File: src/rtl/pipeline_ctrl.sv
// Hazard, flush and nested-interrupt sequencer around the EX stage.
// Drives pipeline enables/flushes, interrupt entry strobes and the priority-level stack.
module pipeline_ctrl #(
  parameter int          NIRQ       = 3,
  parameter logic [31:0] VEC_BASE   = 32'h0000_1000,
  parameter logic [31:0] VEC_STRIDE = 32'h0000_0010
) (
  input  logic            clk,
  input  logic            rst_n,
  input  logic            halt,
  input  logic            ex_memtoreg,
  input  logic [4:0]      ex_dst,
  input  logic [4:0]      id_ra,
  input  logic [4:0]      id_rb,
  input  logic            id_use_ra,
  input  logic            id_use_rb,
  input  logic            jump_rst,
  input  logic            ex_eret,
  input  logic [NIRQ-1:0] irq,
  input  logic            ie,
  output logic            pc_en,
  output logic            ifid_en,
  output logic            ifid_flush,
  output logic            idex_flush,
  output logic            int_enter,
  output logic [31:0]     int_vec,
  output logic [NIRQ-1:0] int_ack,
  output logic            epc_push,
  output logic            epc_pop,
  output logic [1:0]      cur_level,
  output logic [1:0]      depth,
  output logic [15:0]     stall_cnt
);

  // state     | meaning
  // RUN       | normal issue; hazards, redirects and irq acceptance evaluated
  // INT_FLUSH | one-cycle interrupt entry: PC loads int_vec, EPC pushed
  // HALTED    | pipeline frozen until halt drops
  typedef enum logic [1:0] {RUN, INT_FLUSH, HALTED} state_t;

  localparam int IW = (NIRQ > 1) ? $clog2(NIRQ) : 1;

  state_t        state, state_nxt;
  logic [IW-1:0] hi_idx, sel;
  logic          hi_any, lu, redirect, accept, stall;
  logic [1:0]    lvl_stack [NIRQ];

  always_comb begin
    hi_idx = '0;
    hi_any = 1'b0;
    for (int k = 0; k < NIRQ; k++) begin
      if (irq[k]) begin
        hi_idx = IW'(k);
        hi_any = 1'b1;
      end
    end
  end

  assign lu = ex_memtoreg && (ex_dst != 5'd0) &&
              ((id_use_ra && (id_ra == ex_dst)) || (id_use_rb && (id_rb == ex_dst)));
  assign redirect = jump_rst || ex_eret;

  always_comb begin
    state_nxt  = state;
    pc_en      = 1'b1;
    ifid_en    = 1'b1;
    ifid_flush = 1'b0;
    idex_flush = 1'b0;
    int_enter  = 1'b0;
    epc_push   = 1'b0;
    epc_pop    = 1'b0;
    int_ack    = '0;
    accept     = 1'b0;
    stall      = 1'b0;
    case (state)
      RUN: begin
        if (halt) begin
          pc_en      = 1'b0;
          ifid_en    = 1'b0;
          idex_flush = 1'b1;
          state_nxt  = HALTED;
        end else if (redirect) begin
          ifid_flush = 1'b1;
          idex_flush = 1'b1;
          epc_pop    = ex_eret && (depth != 2'd0) && rst_n;
        end else if (lu) begin
          pc_en      = 1'b0;
          ifid_en    = 1'b0;
          idex_flush = 1'b1;
          stall      = 1'b1;
        end else if (ie && hi_any && rst_n &&
                     ((32'(hi_idx) + 32'd1) > 32'(cur_level))) begin
          accept    = 1'b1;
          int_ack   = NIRQ'(1) << hi_idx;
          state_nxt = INT_FLUSH;
        end
      end
      // Entry always completes; a halt arriving now takes effect next cycle.
      INT_FLUSH: begin
        int_enter  = 1'b1;
        epc_push   = 1'b1;
        ifid_flush = 1'b1;
        idex_flush = 1'b1;
        state_nxt  = halt ? HALTED : RUN;
      end
      HALTED: begin
        pc_en      = 1'b0;
        ifid_en    = 1'b0;
        idex_flush = 1'b1;
        if (!halt) state_nxt = RUN;
      end
      default: state_nxt = RUN;
    endcase
  end

  always_ff @(posedge clk or negedge rst_n) begin
    if (!rst_n) begin
      state     <= RUN;
      sel       <= '0;
      int_vec   <= '0;
      cur_level <= '0;
      depth     <= '0;
      stall_cnt <= '0;
      for (int k = 0; k < NIRQ; k++) lvl_stack[k] <= '0;
    end else begin
      state <= state_nxt;
      if (accept) begin
        sel     <= hi_idx;
        int_vec <= VEC_BASE + VEC_STRIDE * 32'(hi_idx);
      end
      if (stall && (stall_cnt != 16'hFFFF)) stall_cnt <= stall_cnt + 16'd1;
      if (state == INT_FLUSH) begin
        lvl_stack[depth] <= cur_level;
        cur_level        <= 2'(sel) + 2'd1;
        depth            <= depth + 2'd1;
      end else if (epc_pop) begin
        cur_level <= lvl_stack[depth - 2'd1];
        depth     <= depth - 2'd1;
      end
    end
  end

endmodule

File: config.mk
export PLATFORM = asap7
export DESIGN_NAME = pipeline_ctrl
export DESIGN_NICKNAME = d
export VERILOG_FILES = /design/src/rtl/pipeline_ctrl.sv
export SDC_FILE = /design/constraint.sdc
export NUM_CORES = 1
export LEC_CHECK = 0
export BUFFER_PORTS_ARGS = -buffer_cell BUFx2_ASAP7_75t_R
export CAP_MARGIN = 20
export CELL_PAD_IN_SITES_DETAIL_PLACEMENT = 0
export CELL_PAD_IN_SITES_GLOBAL_PLACEMENT = 2
export CORE_MARGIN = 1
export CORE_UTILIZATION = 33
export CORNER = BC
export DETAILED_ROUTE_END_ITERATION = 8
export HOLD_SLACK_MARGIN = 2.0
export PLACE_DENSITY = 0.86
export SETUP_SLACK_MARGIN = 30.0
export SKIP_CTS_REPAIR_TIMING = 1
export SLEW_MARGIN = 20
export SYNTH_ARGS = -nofsm -noshare
export SYNTH_HDL_FRONTEND = slang
export SYNTH_SLANG_ARGS = --single-unit
File: constraint.sdc
# times in ps, capacitances in fF
create_clock -name clk -period 450 [get_ports clk]
set_clock_uncertainty 15 [all_clocks]
set_input_delay 45 -clock clk [delete_from_list [all_inputs] [get_ports clk]]
set_output_delay 45 -clock clk [all_outputs]
set_load 10 [all_outputs]
; After elaboration in Yosys (flattened, before gate mapping)
; Index checks and enable logic that the tools add are counted.
[classes]
n_addsub = 6
n_lt_le_gt_ge = 4
eq_ne = 9
shifts = 1
mux = 50
n_bitwise = 2
n_reduce_logical = 19
[ops]
columns = cell, n
row1 = 2-to-1 mux 2 bit, 14
row2 = 2-to-1 mux 1 bit, 24
row3 = adder 16 x 1 -> 16 bit (second input constant), 1
row4 = != test 16 bit (second input constant), 1
row5 = 2-to-1 mux 3 bit, 5
row6 = adder 13 x 6 -> 14 bit (first input constant), 1
row7 = logical AND 1 bit, 11
row8 = equality test 5 bit, 2
row9 = != test 3 bit (second input constant), 3
row10 = bitwise mux 6 bit, 1
row11 = >= comparator 3 bit (second input constant), 2
row12 = NOT 2 -> 3 bit, 2
row13 = one-hot mux 1 bit (2 select lines), 3
row14 = one-hot mux 2 bit (3 select lines), 1
row15 = nonzero test 5 bit, 1
row16 = adder 2 x 1 -> 2 bit (second input constant), 2
row17 = binary-select mux 2 bit (select 2 bit), 1
row18 = demux 2 bit (select 2 bit), 1
row19 = AND reduction 4 bit, 1
row20 = nonzero test 2 bit, 2
row21 = adder 2 x 1 -> 3 bit (second input constant), 1
row22 = > comparator 3 x 2 -> 1 bit, 1
row23 = < comparator 3 x 1 -> 1 bit (second input constant), 1
row24 = << shifter 1 x 2 -> 3 bit (first input constant), 1
row25 = other kinds (7), 8
[word_totals]
ff_bits = 62
input_bits = 27

; Logic depth before layout (Yosys ltp)
; Gate-level depths: netlist of the first run.
[depth]
depth_word = 11
ltp_mapped = 7
mapped_depth_nobuf = 6

; Worst setup path before layout of the first run
; Ideal clock, no wire load.
[synth_timing]
kind = input-to-output
startpoint = input id_ra[4]
endpoint = output pc_en
arrival_ps = 226.3
required_ps = 390.0
slack_ps = 163.7
cell_stages = 7
path_buffers = 1
path_cell_list = XNOR2x2 -> OA211x2 -> AND4x1 -> OAI21x1 -> OR3x1 -> AO21x1 -> BUFx2
[synth_via]
elab_chain_cells = 8
[synth_lines]
columns = item, line_no
row1 = from (decl), 13  ; input logic [4:0] id_ra,
row2 = equality test 5 bit, 60  ; ((id_use_ra && (id_ra == ex_dst)) || (id_use_rb && (id_rb == ex_dst)));
row3 = logical AND 1 bit, 60
row4 = logical OR 1 bit, 60
row5 = logical AND 1 bit, 59  ; assign lu = ex_memtoreg && (ex_dst != 5'd0) &&
row6 = 2-to-1 mux 1 bit (3 in series), --
row7 = one-hot mux 1 bit (2 select lines), --
row8 = to (decl), 21  ; output logic pc_en,
; Every way passes these cells.

; Final worst setup path of the first run
[layout_timing]
startpoint = register state[1]
endpoint = output int_ack[1]
[layout_via]
elab_chain_cells = 2
[layout_lines]
columns = item, line_no
row1 = from (decl), 43  ; state_t state, state_nxt;
row2 = from (signal assigned), 126  ; state <= state_nxt;
row3 = logical NOT 2 bit, 75  ; case (state)
row4 = 2-to-1 mux 3 bit, 75
row5 = to (decl), 27  ; output logic [NIRQ-1:0] int_ack,
; Every way passes these cells.

==> results of run 1 <==
-- cell type report --
cell class | count | area, um2 | area share
Sequential cell | 31 | 11.75 | 0.3233
Multi-Input combinational cell | 121 | 13.69 | 0.3767
Inverter | 34 | 1.487 | 0.04091
Tie cell | 60 | 2.624 | 0.07220
Tap cell | 68 | 1.983 | 0.05455
Clock buffer | 6 | 0.4374 | 0.01203
Timing Repair Buffer | 60 | 4.374 | 0.1203
-- cell usage in the layout, fill, tap and decap left out, drive strengths merged --
cell,instances
NAND2,12
DFFASRHQN,31
TIELO,29
AND2,8
XNOR2,25
INV,34
AO222,1
AND4,11
TIEHI,31
AO21,11
OR4,6
OR3,7
AND3,13
OA21,12
XOR2,1
BUF,66
OAI21,2
OR5,1
AOI22,1
NOR2,7
OA211,3
-- report_power, final --
group / leakage (nW) / internal [mW] / switching [mW] / total [mW]
registers: 3.65 / 0.110 / 0.0212 / 0.131
logic: 16.8 / 0.0705 / 0.123 / 0.194
clock network: 0.261 / 0.0179 / 0.0324 / 0.0503
-- Yosys cell counts --
library cell	count	share of area
BUFx2	35	0.086
INVx1	34	0.050
DFFASRHQNx1	31	0.40
XNOR2x1	13	0.077
NAND2x1	12	0.035
OA21x2	12	0.041
XNOR2x2	12	0.065
AO21x1	11	0.032
AND2x2	7	0.021
AND3x2	7	0.024
NOR2x1	7	0.021
OR3x1	7	0.021
AND3x1	6	0.018
AND4x1	6	0.021
AND4x2	5	0.020
OA211x2	3	0.012
OR4x1	3	0.010
OR4x2	3	0.012
OAI21x1	2	0.0079
AND2x4	1	0.0049
AO222x2	1	0.0059
AOI22x1	1	0.0049
BUFx6f	1	0.0049
OR5x1	1	0.0039
TIEHIx1	1	0.0015
TIELOx1	1	0.0015
XOR2x2	1	0.0054
-- logic make-up after synthesis --
family                 count (synthesis)  synth area share
buffers and inverters                 70            0.1408
flip-flops                            31            0.3955
other                                  2          0.002944
XOR/XNOR                              26            0.1467
AND/OR/NAND/NOR                       65            0.2100
AO/OA/AOI/OAI                         30            0.1040
-- metal layers --
layer	vias up	wire length, um
M1	791	-
M2	1082	220
M3	128	248
M4	44	77
M5	0	33
M6	0	0
M7	-	0
-- state kept, by name, indices dropped and copies added (netlist names) --
register	cells
depth	2
int_vec	2
lvl_stack	6
cur_level	2
sel	1
stall_cnt	16
state	2
-- how the worst min path moves through the flow --
stage          depth (start not counted)    startpoint  slack, ps            to
6_report                               1         rst_n          8  stall_cnt[3]
5_1_grt                                1         rst_n         10  stall_cnt[3]
4_1_cts                                2          halt          4      state[1]
3_5_place_dp                           1  stall_cnt[6]         27  stall_cnt[6]
3_3_place_gp                           1  stall_cnt[6]         27  stall_cnt[6]
2_1_floorplan                          0         rst_n         13  cur_level[0]
==> results.py, run 1 <==
metrics = {
    "status": {
        "outcome": "completed",
    },
    "place": {
        "placed_area_um2": 35.84,
        "gp_congestion": 0.5544,
        "post-place-ws_ps": 173.5,
        "place_inst": 373,
        "port_buffers": 59,
        "hpwl_um": 463.1,
    },
    "clocking": {
        "clockBufferDepth": 2,
        "cts_tree": "built",
        "clock_latency_ps": 36,
        "cts-htree-levels": 2,
        "cts_sinks": 31,
        "clock_tree.root_cell": "BUFx2",
        "cts_buffers": 5,
        "cts.clk_slew.worst_paths_ps": 20,
    },
    "setup_path": {
        "end_kind": "primary output",
        "ff2ff_setup_slack_ps": 187,
        "crit_slowest_cell": "DFFASRHQNx1",
        "crit_cells": 5,
        "crit_chain": "AND3x1, AND2x2, AND4x1, AND4x1, BUFx2",
        "cp-endpoint": "int_ack[1]",
        "crit_start": "state[1]",
        "worstSetupPathType": "reg2out",
        "crit_arrival_ps": 229,
        "r2r-start": "stall_cnt[0]",
        "r2r_cells": 6,
        "cp_top_family": "simple AND/OR/NAND/NOR gates",
        "rr_endpoint": "stall_cnt[9]",
        "timing.critical_path.mode_cell": "AND4x1",
        "worstPathRequired_ps": 390,
        "start_kind": "flip-flop",
        "cp.buffers_inverters": 1,
        "cpPeakStageDelay_ps": 57,
        "critPathMaxFanout": 6,
    },
    "timing": {
        "max_freq_mhz": 3456,
        "min_period_over_period": 0.6431,
        "tns_ps": 0,
        "finalHoldViolCount": 0,
        "worst_slack_ps": 160.6,
        "worstMarginPinSlew_ps": 110.2,
        "finalMaxSlewViolations": 0,
        "layout_min_cycle_time_ps": 289.4,
        "max-slew-margin-rel": 0.6557,
        "holdWs_ps": 7.712,
        "finalSetupViolCount": 0,
        "rsz0062_at_grt": "false",
    },
    "global_routing": {
        "globalRoutem4Util": 0.04028,
        "grt_max_degree": 34,
        "grt_pass1_vias": 2024,
        "busiest_layer": "M2",
        "grt_pass1_wl_um": 921,
        "use_m2": 0.1088,
        "use_m3": 0.09596,
        "grt_usage": 0.05385,
        "grt-ovfl-total": 0,
    },
    "route": {
        "vias": 2045,
        "drt_iter0_markers": 29,
        "ant_nets": 0,
        "routedWlPerCell_um": 1.524,
        "wl_um": 579,
        "drtPass1Iterations": 3,
        "drc": 0,
        "vias_per_cell": 5.382,
    },
    "floorplan": {
        "rows": 34,
        "die_y_um": 11.49,
        "dieArea_um2": 132.0,
        "coreArea_um2": 86.75,
        "io_pins": 89,
        "dieWidth_um": 11.49,
        "initial_core_util": 0.3425,
    },
    "final_layout": {
        "final_area_um2": 36.35,
        "drive_gt1_frac": 0.3782,
        "fin_util": 0.4190,
        "area_growth_pct": 22.33,
        "stdcell_count": 380,
        "fillers": 488,
        "diodes": 0,
        "nNetsFinal": 340,
    },
    "synthesis": {
        "synthesis.area_um2": 29.71,
        "yosys_warnings": 1,
        "ys_seq_area_frac": 0.3955,
        "synth.distinct_cells": 27,
        "ys_ff_latch": 31,
        "postSynthCellCount": 224,
        "avgSynthCellArea_um2": 0.1327,
    },
    "pwr": {
        "vdd_drop_max_mv": 2.049,
        "power_mw": 0.3754,
        "powerDensity_nw_per_um2": 10330,
        "leakage_nw": 20.75,
    },
    "flow_run": {
        "cap_violations": 0,
    },
    "worst_hold_path": {
        "hold_path.class": "in2async",
    },
}
No activity file was read; power rests on OpenSTA's default activity.
==> run 2: changes to the inputs <==
Settings changed: ABC_AREA set to 1, CORE_UTILIZATION 33 to 29, PLACE_DENSITY 0.86 to 0.77.
Clock period 450 ps to 240 ps, I/O delays scaled along.
==> run 2 against run 1 <==
  * Flip-flop and latch count is the same
  * Worst hold slack got worse by 2.8 ps
  * Clock power grew to 3.4 times the previous value
  * Largest power group unchanged
  * First-iteration DRC count unchanged
  * Wire length increased by 27%
  * Critical endpoint is now int_ack[0]
  * Combinational power grew 46%
  * The run now ends with setup timing unresolved
  * Critical path type unchanged
  * Highest routed layer unchanged
  * Synthesized cell count grew 25%
==> results.py, run 2 <==
metrics = {
    "timing": {
        "finalSetupViolCount": 3,
        "worstMarginPinSlew_ps": 68.85,
        "layout_min_cycle_time_ps": 256.2,
        "rsz0062_at_grt": "true",
        "tns_ps": -46.47,
        "finalHoldViolCount": 0,
        "worst_slack_ps": -16.18,
        "max_freq_mhz": 3904,
        "max-slew-margin-rel": 0.7848,
        "finalMaxSlewViolations": 0,
        "holdWs_ps": 4.865,
        "min_period_over_period": 1.067,
    },
    "floorplan": {
        "rows": 40,
        "io_pins": 89,
        "dieArea_um2": 172.4,
        "die_y_um": 13.13,
        "dieWidth_um": 13.13,
        "initial_core_util": 0.3006,
        "coreArea_um2": 119.6,
    },
    "route": {
        "vias_per_cell": 5.274,
        "wl_um": 733,
        "routedWlPerCell_um": 1.478,
        "ant_nets": 0,
        "drc": 0,
        "drt_iter0_markers": 29,
        "vias": 2616,
        "drtPass1Iterations": 2,
    },
    "final_layout": {
        "mostFrequentLayoutCells": "BUFx2 (57), INVx1 (40), BUFx3 (32), DFFASRHQNx1 (31), TIEHIx1 (31)",
        "largest_reg_flops": 16,
        "nNetsFinal": 442,
        "stdcell_count": 496,
        "fin_util": 0.4129,
        "largest-register": "stall_cnt",
        "reg_top3": "stall_cnt: 16 flops, lvl_stack: 6 flops",
        "final_common_cell": "BUFx2",
        "area_growth_pct": 37.36,
        "diodes": 0,
        "drive_gt1_frac": 0.4351,
    },
    "clocking": {
        "cts_sinks": 31,
        "cts_tree": "built",
        "clockBufferDepth": 2,
        "cts-htree-levels": 2,
        "cts.clk_slew.worst_paths_ps": 16,
        "clock_tree.root_cell": "BUFx4",
        "cts_buffers": 5,
        "clock_latency_ps": 41,
    },
    "pwr": {
        "clock_power_share": 0.273,
        "power_frac_seq": 0.270,
        "vdd_drop_max_mv": 3.776,
        "p_switching_mw": 0.2776,
        "p_int_mw": 0.3443,
        "combinationalPowerShare": 0.457,
        "swShare": 0.4464,
        "leakage_nw": 30.00,
        "powerDensity_nw_per_um2": 12600,
    },
    "synthesis": {
        "synthesis.area_um2": 35.94,
        "ys_seq_area_frac": 0.3270,
        "postSynthCellCount": 279,
        "synth_top_cell_area_share": 0.3270,
        "yosys-top-cells-area": "DFFASRHQNx1 (33%), NOR2x1 (7.3%), OAI21x1 (6.8%), BUFx2 (6.3%), XOR2x2 (6.2%)",
        "synthFlopType": "DFFASRHQNx1",
        "ys_top_cells_by_count": "INVx1 (43), BUFx2 (31), DFFASRHQNx1 (31)",
        "synth.distinct_cells": 34,
        "ys_ff_latch": 31,
        "yosys_warnings": 1,
        "yosysTopAreaCell": "DFFASRHQNx1",
        "avgSynthCellArea_um2": 0.1288,
        "synth_most_common_cell": "INVx1",
        "async_flop_share": 1.000,
    },
    "global_routing": {
        "grt-ovfl-total": 0,
        "grt_usage": 0.05133,
        "grt_pass1_vias": 2489,
        "grt_max_degree": 32,
        "grt_pass1_wl_um": 1154,
    },
    "setup_path": {
        "start_kind": "flip-flop",
        "end_kind": "primary output",
        "crit_arrival_ps": 217,
        "worstPathRequired_ps": 201,
        "worstSetupPathType": "reg2out",
        "critPathMaxFanout": 3,
    },
    "place": {
        "gp_congestion": 0.5096,
        "post-place-ws_ps": 11.22,
        "place_inst": 454,
        "hpwl_um": 591.9,
        "port_buffers": 59,
    },
    "status": {
        "outcome": "finished, violations left",
        "violations": "setup timing",
    },
    "worst_hold_path": {
        "hold_path.class": "in2reg",
    },
    "flow_run": {
        "cap_violations": 0,
    },
}
-- run 2: metal layers --
layer,vias to the layer above,track usage,routed length [um]
M3,152,0.09432,344
M4,58,0.02554,66
M7,-,0,0
M6,0,0,0
M5,0,0.02120,42
M1,1042,-,-
M2,1364,0.1120,279
-- run 2: worst paths after layout --
check | startpoint | end | slack, ps | depth (start not counted)
max in group asynchronous | rst_n | stall_cnt[9] | 189 | 3
worst max register to register | stall_cnt[2] | stall_cnt[4] | 26 | 10
worst max-delay path | cur_level[0] | int_ack[0] | -16 | 8
min in group asynchronous | rst_n | int_vec[12] | 5 | 3
worst min-delay path | irq[1] | sel[0] | 5 | 5
worst min register to register | int_vec[12] | int_vec[12] | 23 | 1
-- run 2: through the flow --
step | total power [mW] | instance area [um2]
after CTS | 0.6052 | 45.02
after global placement | 0.4357 | 44.03
after detailed placement | 0.4364 | 44.03
final | 0.6219 | 49.37
after floorplan | 0.3958 | 38.81
after global routing | 0.6432 | 49.37
-- run 2: power groups by stage --
stage / Clock, mW / Sequential (mW) / Combinational [mW]
floorplan: 0 / 0.174 / 0.221
global placement: 0 / 0.176 / 0.260
detailed placement: 0 / 0.177 / 0.260
CTS: 0.172 / 0.173 / 0.260
global route: 0.178 / 0.170 / 0.296
finish: 0.170 / 0.168 / 0.284
-- run 2: worst max-delay path, stage by stage, from the launching register on --
cell	delay [ps]
DFFASRHQNx1	53
AND2x2	21
OA211x2	22
NAND2x1	10
INVx1	8
NAND3x1	17
INVx2	11
AND2x2	18
BUFx6f	16
-- run 2: kinds of logic (layout without fill, tap and decap cells) --
| group | Yosys count | count (layout) | share of synthesized area |
|---|---|---|---|
| flops | 31 | 31 | 0.3270 |
| other cells | 2 | 60 | 0.002434 |
| simple gates | 85 | 85 | 0.2641 |
| compound gates | 54 | 54 | 0.1692 |
| buf+inv | 85 | 164 | 0.1391 |
| xor+xnor | 22 | 22 | 0.09817 |
-- run 2: final cells by class --
type	instances	area (um2)
fillers	653	70.19
multi-input cells	161	19.89
flip-flops and latches	31	11.75
repair buffers	104	9.142
inverters	52	2.639
tie cells	60	2.624
well taps	80	2.333
clock buffers	7	0.9185
clock inverters	1	0.07290
